### src/rtl/apb_master_bridge.sv
// APB requester: accepts one valid/ready command at a time and runs a single
// SETUP/ACCESS transfer, returning read data or an error on a one-cycle strobe.
module apb_master_bridge #(
  parameter int unsigned DATA_WIDTH      = 32,
  parameter int unsigned MAIN_ADDR_WIDTH = 32,
  parameter int unsigned NUM_SLAVES      = 4,
  parameter int unsigned SEL_LSB         = 12,
  parameter int unsigned TIMEOUT_CYCLES  = 16
) (
  input  logic                       PCLK,
  input  logic                       PRESET_n,
  input  logic                       req_valid,
  output logic                       req_ready,
  input  logic [MAIN_ADDR_WIDTH-1:0] req_addr,
  input  logic                       req_write,
  input  logic [DATA_WIDTH-1:0]      req_wdata,
  input  logic [DATA_WIDTH/8-1:0]    req_strb,
  output logic                       rsp_valid,
  output logic [DATA_WIDTH-1:0]      rsp_rdata,
  output logic                       rsp_err,
  output logic [NUM_SLAVES-1:0]      PSEL,
  output logic                       PENABLE,
  output logic                       PWRITE,
  output logic [MAIN_ADDR_WIDTH-1:0] PADDR,
  output logic [DATA_WIDTH-1:0]      PWDATA,
  output logic [DATA_WIDTH/8-1:0]    PSTRB,
  input  logic                       PREADY,
  input  logic [DATA_WIDTH-1:0]      PRDATA,
  input  logic                       PSLVERR
);

  localparam int unsigned StrbW = DATA_WIDTH / 8;
  localparam int unsigned SelW  = (NUM_SLAVES > 1) ? $clog2(NUM_SLAVES) : 1;
  localparam int unsigned CntW  = (TIMEOUT_CYCLES > 0) ? $clog2(TIMEOUT_CYCLES + 1) : 1;

  typedef enum logic [1:0] {StIdle, StSetup, StAccess, StDecErr} state_e;

  state_e                     state_q, state_d;
  logic [NUM_SLAVES-1:0]      psel_q, psel_d;
  logic                       penable_q, penable_d;
  logic                       pwrite_q, pwrite_d;
  logic [MAIN_ADDR_WIDTH-1:0] paddr_q, paddr_d;
  logic [DATA_WIDTH-1:0]      pwdata_q, pwdata_d;
  logic [StrbW-1:0]           pstrb_q, pstrb_d;
  logic                       rsp_valid_q, rsp_valid_d;
  logic [DATA_WIDTH-1:0]      rsp_rdata_q, rsp_rdata_d;
  logic                       rsp_err_q, rsp_err_d;
  logic [CntW-1:0]            cnt_q, cnt_d;
  logic [SelW-1:0]            sel_idx;
  logic                       sel_ok;

  assign sel_idx   = req_addr[SEL_LSB +: SelW];
  // Non-power-of-two slave counts leave index codes with no slave behind them.
  assign sel_ok    = 32'(sel_idx) < NUM_SLAVES;
  assign req_ready = (state_q == StIdle);

  always_comb begin
    state_d     = state_q;
    psel_d      = psel_q;
    penable_d   = penable_q;
    pwrite_d    = pwrite_q;
    paddr_d     = paddr_q;
    pwdata_d    = pwdata_q;
    pstrb_d     = pstrb_q;
    rsp_valid_d = 1'b0;
    rsp_rdata_d = rsp_rdata_q;
    rsp_err_d   = rsp_err_q;
    cnt_d       = cnt_q;
    unique case (state_q)
      StIdle: begin
        if (req_valid) begin
          paddr_d  = req_addr;
          pwrite_d = req_write;
          pwdata_d = req_wdata;
          pstrb_d  = req_write ? req_strb : '0;
          if (sel_ok) begin
            state_d   = StSetup;
            psel_d    = NUM_SLAVES'(1) << sel_idx;
            penable_d = 1'b0;
            cnt_d     = '0;
          end else begin
            state_d = StDecErr;
          end
        end
      end
      StSetup: begin
        penable_d = 1'b1;
        state_d   = StAccess;
      end
      StAccess: begin
        if (PREADY) begin
          psel_d      = '0;
          penable_d   = 1'b0;
          rsp_valid_d = 1'b1;
          rsp_err_d   = PSLVERR;
          rsp_rdata_d = (!pwrite_q && !PSLVERR) ? PRDATA : '0;
          state_d     = StIdle;
        end else begin
          cnt_d = cnt_q + 1'b1;
          if ((TIMEOUT_CYCLES != 0) && (cnt_d == CntW'(TIMEOUT_CYCLES))) begin
            psel_d      = '0;
            penable_d   = 1'b0;
            rsp_valid_d = 1'b1;
            rsp_err_d   = 1'b1;
            rsp_rdata_d = '0;
            state_d     = StIdle;
          end
        end
      end
      StDecErr: begin
        rsp_valid_d = 1'b1;
        rsp_err_d   = 1'b1;
        rsp_rdata_d = '0;
        state_d     = StIdle;
      end
      default: state_d = StIdle;
    endcase
  end

  always_ff @(posedge PCLK) begin
    if (!PRESET_n) begin
      state_q     <= StIdle;
      psel_q      <= '0;
      penable_q   <= 1'b0;
      pwrite_q    <= 1'b0;
      paddr_q     <= '0;
      pwdata_q    <= '0;
      pstrb_q     <= '0;
      rsp_valid_q <= 1'b0;
      rsp_rdata_q <= '0;
      rsp_err_q   <= 1'b0;
      cnt_q       <= '0;
    end else begin
      state_q     <= state_d;
      psel_q      <= psel_d;
      penable_q   <= penable_d;
      pwrite_q    <= pwrite_d;
      paddr_q     <= paddr_d;
      pwdata_q    <= pwdata_d;
      pstrb_q     <= pstrb_d;
      rsp_valid_q <= rsp_valid_d;
      rsp_rdata_q <= rsp_rdata_d;
      rsp_err_q   <= rsp_err_d;
      cnt_q       <= cnt_d;
    end
  end

  assign PSEL      = psel_q;
  assign PENABLE   = penable_q;
  assign PWRITE    = pwrite_q;
  assign PADDR     = paddr_q;
  assign PWDATA    = pwdata_q;
  assign PSTRB     = pstrb_q;
  assign rsp_valid = rsp_valid_q;
  assign rsp_rdata = rsp_rdata_q;
  assign rsp_err   = rsp_err_q;

endmodule

### config.mk
export PLATFORM = asap7
export DESIGN_NAME = apb_master_bridge
export DESIGN_NICKNAME = d
export VERILOG_FILES = /design/src/rtl/apb_master_bridge.sv
export SDC_FILE = /design/constraint.sdc
export NUM_CORES = 1
export LEC_CHECK = 0
export BUFFER_PORTS_ARGS = -buffer_cell BUFx4_ASAP7_75t_R
export CAP_MARGIN = 20
export CORE_ASPECT_RATIO = 2
export CORE_MARGIN = 1.5
export CORE_UTILIZATION = 51
export CORNER = WC
export CTS_CLUSTER_DIAMETER = 5
export DETAILED_ROUTE_END_ITERATION = 10
export GPL_ROUTABILITY_DRIVEN = 1
export GPL_TIMING_DRIVEN = 0
export PLACE_DENSITY = 0.82
export SYNTH_ARGS = -nofsm -noshare
export SYNTH_HDL_FRONTEND = slang
export SYNTH_SLANG_ARGS = --single-unit
### constraint.sdc
# times in ps, capacitances in fF
create_clock -name PCLK -period 445 [get_ports PCLK]
set_clock_uncertainty 15 [all_clocks]
set_input_delay 89 -clock PCLK [delete_from_list [all_inputs] [get_ports PCLK]]
set_output_delay 89 -clock PCLK [all_outputs]
set_load 1 [all_outputs]
==> results.cfg, run 1 <==
[timing]
period_share_pct = 96.4
fmax_mhz = 2330
hold_viol = 0
slew_headroom_pct = 70.4
rsz0062_at_grt = no
finalMaxSlewViolations = 0
finalCriticalPeriod_ps = 429
setup-violations-final = 0
tns_ps = 0
tightestPinTransition_ps = 94.8

[floorplan]
die_x_um = 11.7
die_area_sq_um = 238
core_area_sq_um = 147
start_util_pct = 52.5
rows = 63
die_height_um = 20.4
ios = 215

[pwr]
switching_share_pct = 22.3
leakage_nw = 1620
p_switching_mw = 0.155
combPwrFrac_pct = 20.9
p_seq_share_pct = 38.5
power_density_mw_per_mm2 = 6290
intPower_mw = 0.539
ir_worst_vdd_v = 0.00333
power_frac_clock_pct = 40.6

[clocking]
cts_tree = done
root_buffer = BUFx4
worstSkewPairLatency_ps = 122
clk_pin_slew_ps = 21
cts_buffers = 17
htreeDepth = 4
max-clock-path-buffers = 2
clock_sinks = 115

[worst_setup_path]
cp_max_fo = 9
r2r_slack_ps = 16
critical_path_class = reg2out
reg2reg_depth = 5
cp-start-kind = flop
arrival_ps = 325
r2r-end = rsp_rdata[5]
end_kind = primary output
required_ps = 341
timing.rr.start = cnt_q[2]

[place]
placed_area_sq_um = 102
io_buffers = 213
gp_congestion = 0.569
dp_hpwl_mm = 1.67

[global_routing]
grt_util_all_layers_pct = 10.4
grt_pass1_vias = 6322
grt_pass1_wl_mm = 3.11
grt_max_degree = 17
overflow = 0

[cells_and_area]
antenna_cells = 0
synthToLayoutAreaGrowth_pct = 43.4
drive_gt1_share_pct = 65.0
num-nets-final = 968
stdcell_area_sq_um = 111

[routing]
wire_per_inst_um = 2.03
detail-route-antenna-nets = 0
first_pass_iters = 4
totalWireLength_mm = 2.04
dr_wl_m4_um = 189
wl_m3_mm = 1.09
vias_per_cell = 5.99
drt-initial-drc-count = 111
vias = 5991
drc = 0
drt-m2-wl_um = 569

[synth]
synth_area_sq_um = 77.1
synth_top_area_cell = DFFHQNx1
ys_warn_count = 1
netlist.area_leader.share_pct = 43.5
avgSynthCellArea_sq_um = 0.130
synthDistinctLibCells = 25
synth-seq-area-share_pct = 43.5
synth_area_leaders = DFFHQNx1 (44%), OA211x2 (10%), BUFx2 (10%), AO31x2 (9.7%), OR2x2 (7.1%)
synth_nets = 701
synthCells = 595
synth-seq-cells = 115

[worst_hold_path]
min_to = PADDR[12]
worstHoldPathCells = 3
min-delay-path-class = in2reg
hold_path_startpoint = req_addr[12]

[job]
cap_violations = 0

[outcome]
status = complete, no violations
-- worst max-delay path, cell delays in order, from the launching register on --
cell	delay (ps)
DFFHQNx1	77
BUFx3	43
AND2x2	40
BUFx4	43
-- stage by stage --
step	worst slack (ps)	util [%]	hold slack, ps	power (mW)	cells
floorplan	35.0	-	67.4	0.359	595
global placement	12.8	69.7	71.4	0.413	934
detailed placement	9.53	69.7	70.6	0.416	934
CTS	6.00	75.0	6.95	0.699	998
global route	2.23	75.2	6.30	0.713	1001
finish	16.2	75.2	11.8	0.695	1001
-- cells in the final DEF, fill, tap and decap left out --
cell	n
OR3x2	1
INVx1	118
BUFx3	3
OR5x1	1
BUFx4f	1
NOR2x1	1
BUFx2	141
AO31x2	32
AO21x1	9
INVx3	5
OA211x2	67
OR4x1	1
OR3x1	2
BUFx4	214
AND4x1	38
AND3x1	11
BUFx12f	3
BUFx10	23
AND2x2	12
AOI211x1	2
NAND2x2	1
XOR2x2	1
OA21x2	2
NAND2x1	3
OR2x2	63
OAI21x1	2
DFFHQNx1	115
AOI22x1	1
AO32x1	2
-- power groups by stage --
| stage | Sequential (mW) | Clock (mW) | Combinational, mW |
|---|---|---|---|
| 2_1_floorplan | 0.274 | 0 | 0.0845 |
| 4_1_cts | 0.268 | 0.286 | 0.146 |
| 3_5_place_dp | 0.275 | 0 | 0.141 |
| 6_report | 0.267 | 0.283 | 0.145 |
| 5_1_grt | 0.268 | 0.293 | 0.152 |
| 3_3_place_gp | 0.275 | 0 | 0.139 |
-- state kept, by name, indices dropped and copies added, names as in the netlist, 2 cells and up --
name,cells
PADDR,32
PWDATA,32
rsp_rdata,32
cnt_q,5
PSEL,4
PSTRB,4
state_q,2
-- cell families (layout without fill, tap and decap cells) --
family          Yosys count  in the layout  synth area share [%]
simple gates            134            134                  16.1
xor+xnor                  1              1                 0.208
compound gates          117            117                  22.4
flops                   115            115                  43.5
buf+inv                 228            508                  17.9
-- final cells by class --
type,count,area (sq um)
fillers,690,36.5
flip-flops and latches,115,33.5
multi-input cells,252,29.8
repair buffers,248,24.3
plain buffers,110,8.63
inverters,118,5.16
clock buffers,27,5.06
well taps,126,3.67
clock inverters,5,0.365
-- how the worst max path moves through the flow --
stage / start / to / slack [ps] / cells after the start
6_report: state_q[1] / req_ready / 16 / 3
5_1_grt: cnt_q[2] / rsp_rdata[8] / 2 / 5
4_1_cts: state_q[1] / req_ready / 6 / 3
3_5_place_dp: cnt_q[2] / rsp_rdata[7] / 10 / 5
3_3_place_gp: cnt_q[2] / rsp_rdata[5] / 13 / 5
2_1_floorplan: cnt_q[2] / rsp_rdata[10] / 35 / 5
-- repair_timing --
action,4_1_cts,5_1_grt
hold buffers,32,0
gates resized for setup,0,2
setup buffers,0,3
setup endpoints to repair,0,31
endpoints found under the hold margin,32,0
-- per-layer routing --
metal,vias up,GRT usage [%],part of all wire (%)
M7,-,0,0
M6,0,0,0
M5,0,5.90,9.4
M4,152,4.96,9.3
M3,359,23.7,53
M2,3060,15.8,28
M1,2420,-,-
-- cell usage after synthesis --
library cell / instances
OR3x1: 2
OR2x2: 63
AOI211x1: 2
OR4x1: 1
XOR2x2: 1
INVx1: 118
OR3x2: 1
OA211x2: 67
NOR2x1: 1
BUFx2: 106
AND2x2: 12
AND3x1: 11
AO21x1: 9
BUFx3: 1
OR5x1: 1
OAI21x1: 2
AO32x1: 2
NAND2x2: 1
AO31x2: 32
AND4x1: 38
OA21x2: 2
BUFx12f: 3
AOI22x1: 1
NAND2x1: 3
DFFHQNx1: 115
Note: power is estimated with default switching activity, not from simulation.
==> run 2, diff against run 1 <==
clock period = 456 ps   (was 445 ps; I/O delays follow)
==> results.cfg, run 2 (synthesis gave the netlist of run 1 again) <==
[routing]
detail-route-antenna-nets = 0
vias_per_cell = 5.95
wire_per_inst_um = 2.04
totalWireLength_mm = 2.03
vias = 5941
first_pass_iters = 6
drt-initial-drc-count = 113
drc = 0

[outcome]
status = complete, no violations

[global_routing]
grt_util_all_layers_pct = 10.4
grt_pass1_wl_mm = 3.11
grt_pass1_vias = 6322
grt_max_degree = 17
overflow = 0

[pwr]
total_power_mw = 0.678
ir_worst_vdd_v = 0.00325
leakage_nw = 1620
power_density_mw_per_mm2 = 6150

[timing]
finalMaxSlewViolations = 0
tns_ps = 0
period_share_pct = 96.1
hold_viol = 0
fmax_mhz = 2280
finalCriticalPeriod_ps = 438
rsz0062_at_grt = no
tightestPinTransition_ps = 94.9
setup-violations-final = 0
hold_ws_ps = 13.8
slew_headroom_pct = 70.3

[worst_setup_path]
reg2reg_depth = 5
cp.depth = 5
r2r_slack_ps = 18
required_ps = 540
end_kind = flop
crit_buf_inv = 1
slowest_delay_ps = 99
path_delay_family = simple AND/OR/NAND/NOR gates
crit_path_start = cnt_q[2]
arrival_ps = 522
timing.rr.start = cnt_q[2]
r2r-end = rsp_rdata[4]
crit_chain = OR4x1 > OR3x2 > NAND2x2 > BUFx12f > AO31x2
cp_max_fo = 10
cp-start-kind = flop
critical_path_class = reg2reg
crit_slowest_cell = DFFHQNx1

[worst_hold_path]
worstHoldPathCells = 3
min-delay-path-class = in2reg
hold_path_startpoint = req_addr[12]
min_to = PADDR[12]

[cells_and_area]
final_common_cell = BUFx4
fill_cells = 693
stdcell_area_sq_um = 110
drive_gt1_share_pct = 64.9
ff_latch_area_sq_um = 33.5
synthToLayoutAreaGrowth_pct = 43.0
multi_input_area_sq_um = 29.8
layout_common_cells = BUFx4 (214), BUFx2 (140), INVx1 (118)
antenna_cells = 0
num-nets-final = 965

[floorplan]
ios = 215
core_area_sq_um = 147
rows = 63
die_area_sq_um = 238
die_height_um = 20.4
start_util_pct = 52.5
die_x_um = 11.7

[clocking]
htreeDepth = 4
cts_tree = done
clock_sinks = 115
worstSkewPairLatency_ps = 122
clk_pin_slew_ps = 21
cts_buffers = 17
root_buffer = BUFx4
max-clock-path-buffers = 2

[place]
placed_area_sq_um = 102
dp_hpwl_mm = 1.67
io_buffers = 213
gp_congestion = 0.569

[job]
cap_violations = 0
## run 2: cell count changes in the layout (fill, tap and decap cells not counted), sizes merged
cell / before / now
BUF: 385 / 382
## run 2: per-layer routing
metal / vias to the layer above / wire length [um] / global-route usage [%]
M7: - / 0 / 0
M6: 0 / 0 / 0
M5: 0 / 190 / 5.90
M4: 148 / 188 / 4.96
M3: 341 / 1080 / 23.7
M2: 3038 / 569 / 15.8
M1: 2414 / - / -
## run 2: worst max path at each step
stage / to / slack, ps
final: rsp_rdata[4] / 18
after global routing: rsp_rdata[8] / 4
after CTS: req_ready / 15
after detailed placement: rsp_rdata[7] / 21
after global placement: rsp_rdata[5] / 24
after floorplan: rsp_rdata[10] / 46
## run 2: worst reg2reg max path, stage delays in order (launching register included)
cell and delay [ps]:
DFFHQNx1 99, OR4x1 76, OR3x2 79, NAND2x2 62, BUFx12f 48, AO31x2 36
## run 2: cell type report
type / instances / area share [%]
clock inverter: 5 / 0.331
buffer: 110 / 7.80
inverter: 118 / 4.68
multi-input combinational: 252 / 27.0
tap: 126 / 3.33
timing repair buffer: 245 / 21.8
clock buffer: 27 / 4.59
sequential: 115 / 30.4
## run 2: metrics by stage
step | worst slack, ps | instances | utilization [%]
after floorplan | 46.0 | 595 | -
after global placement | 23.8 | 934 | 69.7
after detailed placement | 20.5 | 934 | 69.7
after CTS | 14.8 | 998 | 75.0
after global routing | 4.20 | 998 | 75.0
final | 17.9 | 998 | 75.0
## run 2: where the power goes
| part | switching (mW) | internal [mW] |
|---|---|---|
| Clock | 0.0956 | 0.181 |
| Combinational | 0.0517 | 0.0884 |
| Sequential | 0.00432 | 0.256 |
| Total | 0.152 | 0.525 |
## run 2: repair_timing
| action | CTS | global route |
|---|---|---|
| setup buffers | 0 | 0 |
| resized for setup | 0 | 0 |
| hold buffers | 32 | 0 |
| hold endpoints to repair | 32 | 0 |
==> run 3, diff against run 2 <==
CORE_UTILIZATION = 30   (was 51)
CTS_BUF_LIST = BUFx4_ASAP7_75t_R BUFx8_ASAP7_75t_R BUFx16f_ASAP7_75t_R   (was not set)
PLACE_DENSITY = not set   (was 0.82)
==> results.cfg, run 3 (synthesis gave the netlist of run 1 again) <==
[worst_setup_path]
r2r-end = rsp_rdata[6]
crit_slowest_cell = DFFHQNx1
required_ps = 528
cp-start-kind = flop
critical_path_class = reg2reg
cp_max_fo = 10
timing.rr.start = cnt_q[0]
slowest_delay_ps = 99
r2r_slack_ps = 16
crit_path_start = cnt_q[0]
arrival_ps = 513
path_delay_family = simple AND/OR/NAND/NOR gates
crit_buf_inv = 1
end_kind = flop
crit_chain = OR4x1 > OR3x2 > NAND2x2 > BUFx12f > AO31x2
reg2reg_depth = 5

[global_routing]
grt_util_all_layers_pct = 7.10
grt_max_degree = 17
overflow = 0
grt_pass1_vias = 5717
grt_pass1_wl_mm = 3.22

[clocking]
root_buffer = BUFx8
htreeDepth = 4
clk_pin_slew_ps = 17
cts_tree = done
cts_setup_buffers = 0
max-clock-path-buffers = 2
worstSkewPairLatency_ps = 114
cts_buffers = 17
clock_sinks = 115

[job]
cap_violations = 0

[timing]
fin_ws_ps = 15.8
tightestPinTransition_ps = 96.9
hold_ws_ps = 7.17
setup-violations-final = 0
tns_ps = 0
period_share_pct = 96.5
rsz0062_at_grt = no
slew_headroom_pct = 69.7
hold_viol = 0
fmax_mhz = 2270
finalCriticalPeriod_ps = 440
finalMaxSlewViolations = 0

[routing]
wl_m3_um = 996
totalWireLength_mm = 2.12
drt-initial-drc-count = 65
wire_per_inst_um = 2.06
drt-m2-wl_um = 741
drc = 0
dr_wl_m4_um = 199
vias_per_cell = 5.68
detail-route-antenna-nets = 0
vias = 5823
first_pass_iters = 4

[cells_and_area]
synthToLayoutAreaGrowth_pct = 45.5
final_common_cell = BUFx4
num-nets-final = 953
layout_common_cells = BUFx4 (215), BUFx2 (126), INVx1 (118)
ff_latch_area_sq_um = 33.5
fill_cells = 1260
antenna_cells = 0
drive_gt1_share_pct = 64.4
multi_input_area_sq_um = 29.8

[worst_hold_path]
hold_path_startpoint = PRDATA[10]
min_to = rsp_rdata[10]
worstHoldPathCells = 2
min-delay-path-class = in2reg

[floorplan]
core_area_sq_um = 253
die_height_um = 25.7
rows = 83
ios = 215
die_area_sq_um = 368
start_util_pct = 30.5
die_x_um = 14.3

[place]
place_ws_ps = 16.4
dp_hpwl_mm = 1.69
io_buffers = 213
gp_congestion = 0.546

[outcome]
status = complete, no violations

[pwr]
ir_worst_vdd_v = 0.00687
power_density_mw_per_mm2 = 6730
leakage_nw = 1640
## run 3: how the worst max path moves through the flow
| stage | to | slack (ps) | cells past startpoint |
|---|---|---|---|
| final | rsp_rdata[6] | 16 | 5 |
| after global routing | rsp_rdata[4] | 3 | 5 |
| after CTS | rsp_rdata[6] | 15 | 5 |
| after detailed placement | rsp_rdata[5] | 16 | 5 |
| after global placement | rsp_rdata[5] | 14 | 5 |
| after floorplan | rsp_rdata[10] | 46 | 5 |
## run 3: repair_timing
| action | CTS | global route |
|---|---|---|
| setup endpoints to repair | 0 | 0 |
| hold buffers | 17 | 3 |
| gates resized for setup | 0 | 0 |
| endpoints found under the hold margin | 17 | 3 |
## run 3: power breakdown
| group | internal, mW | switching (mW) | total (mW) | leakage, nW |
|---|---|---|---|---|
| Clock | 0.241 | 0.113 | 0.354 | 148 |
| Combinational | 0.0873 | 0.0511 | 0.140 | 1190 |
| Sequential | 0.257 | 0.00407 | 0.262 | 310 |
| Total | 0.586 | 0.168 | 0.756 | 1640 |
## run 3: metal layers
layer,GRT usage [%],share of wire (%),vias up
M3,13.9,47,319
M6,0,0,0
M2,13.0,35,2997
M1,-,-,2390
M4,3.65,9.4,117
M7,0,0,-
M5,4.43,8.5,0
## run 3: final cells by class
| cell class | count | area share [%] |
|---|---|---|
| Timing Repair Buffer | 233 | 20.7 |
| Clock inverter | 9 | 0.494 |
| Clock buffer | 23 | 5.80 |
| Sequential cell | 115 | 29.9 |
| Multi-Input combinational cell | 252 | 26.6 |
| Buffer | 110 | 7.67 |
| Tap cell | 166 | 4.32 |
| Inverter | 118 | 4.60 |
## run 3: through the flow
stage / std cells / utilization [%] / power, mW / area [sq um]
after floorplan: 595 / - / 0.350 / 77.1
after global placement: 974 / 41.0 / 0.406 / 104
after detailed placement: 974 / 41.0 / 0.407 / 104
after CTS: 1023 / 44.3 / 0.764 / 112
after global routing: 1026 / 44.4 / 0.780 / 112
final: 1026 / 44.4 / 0.756 / 112
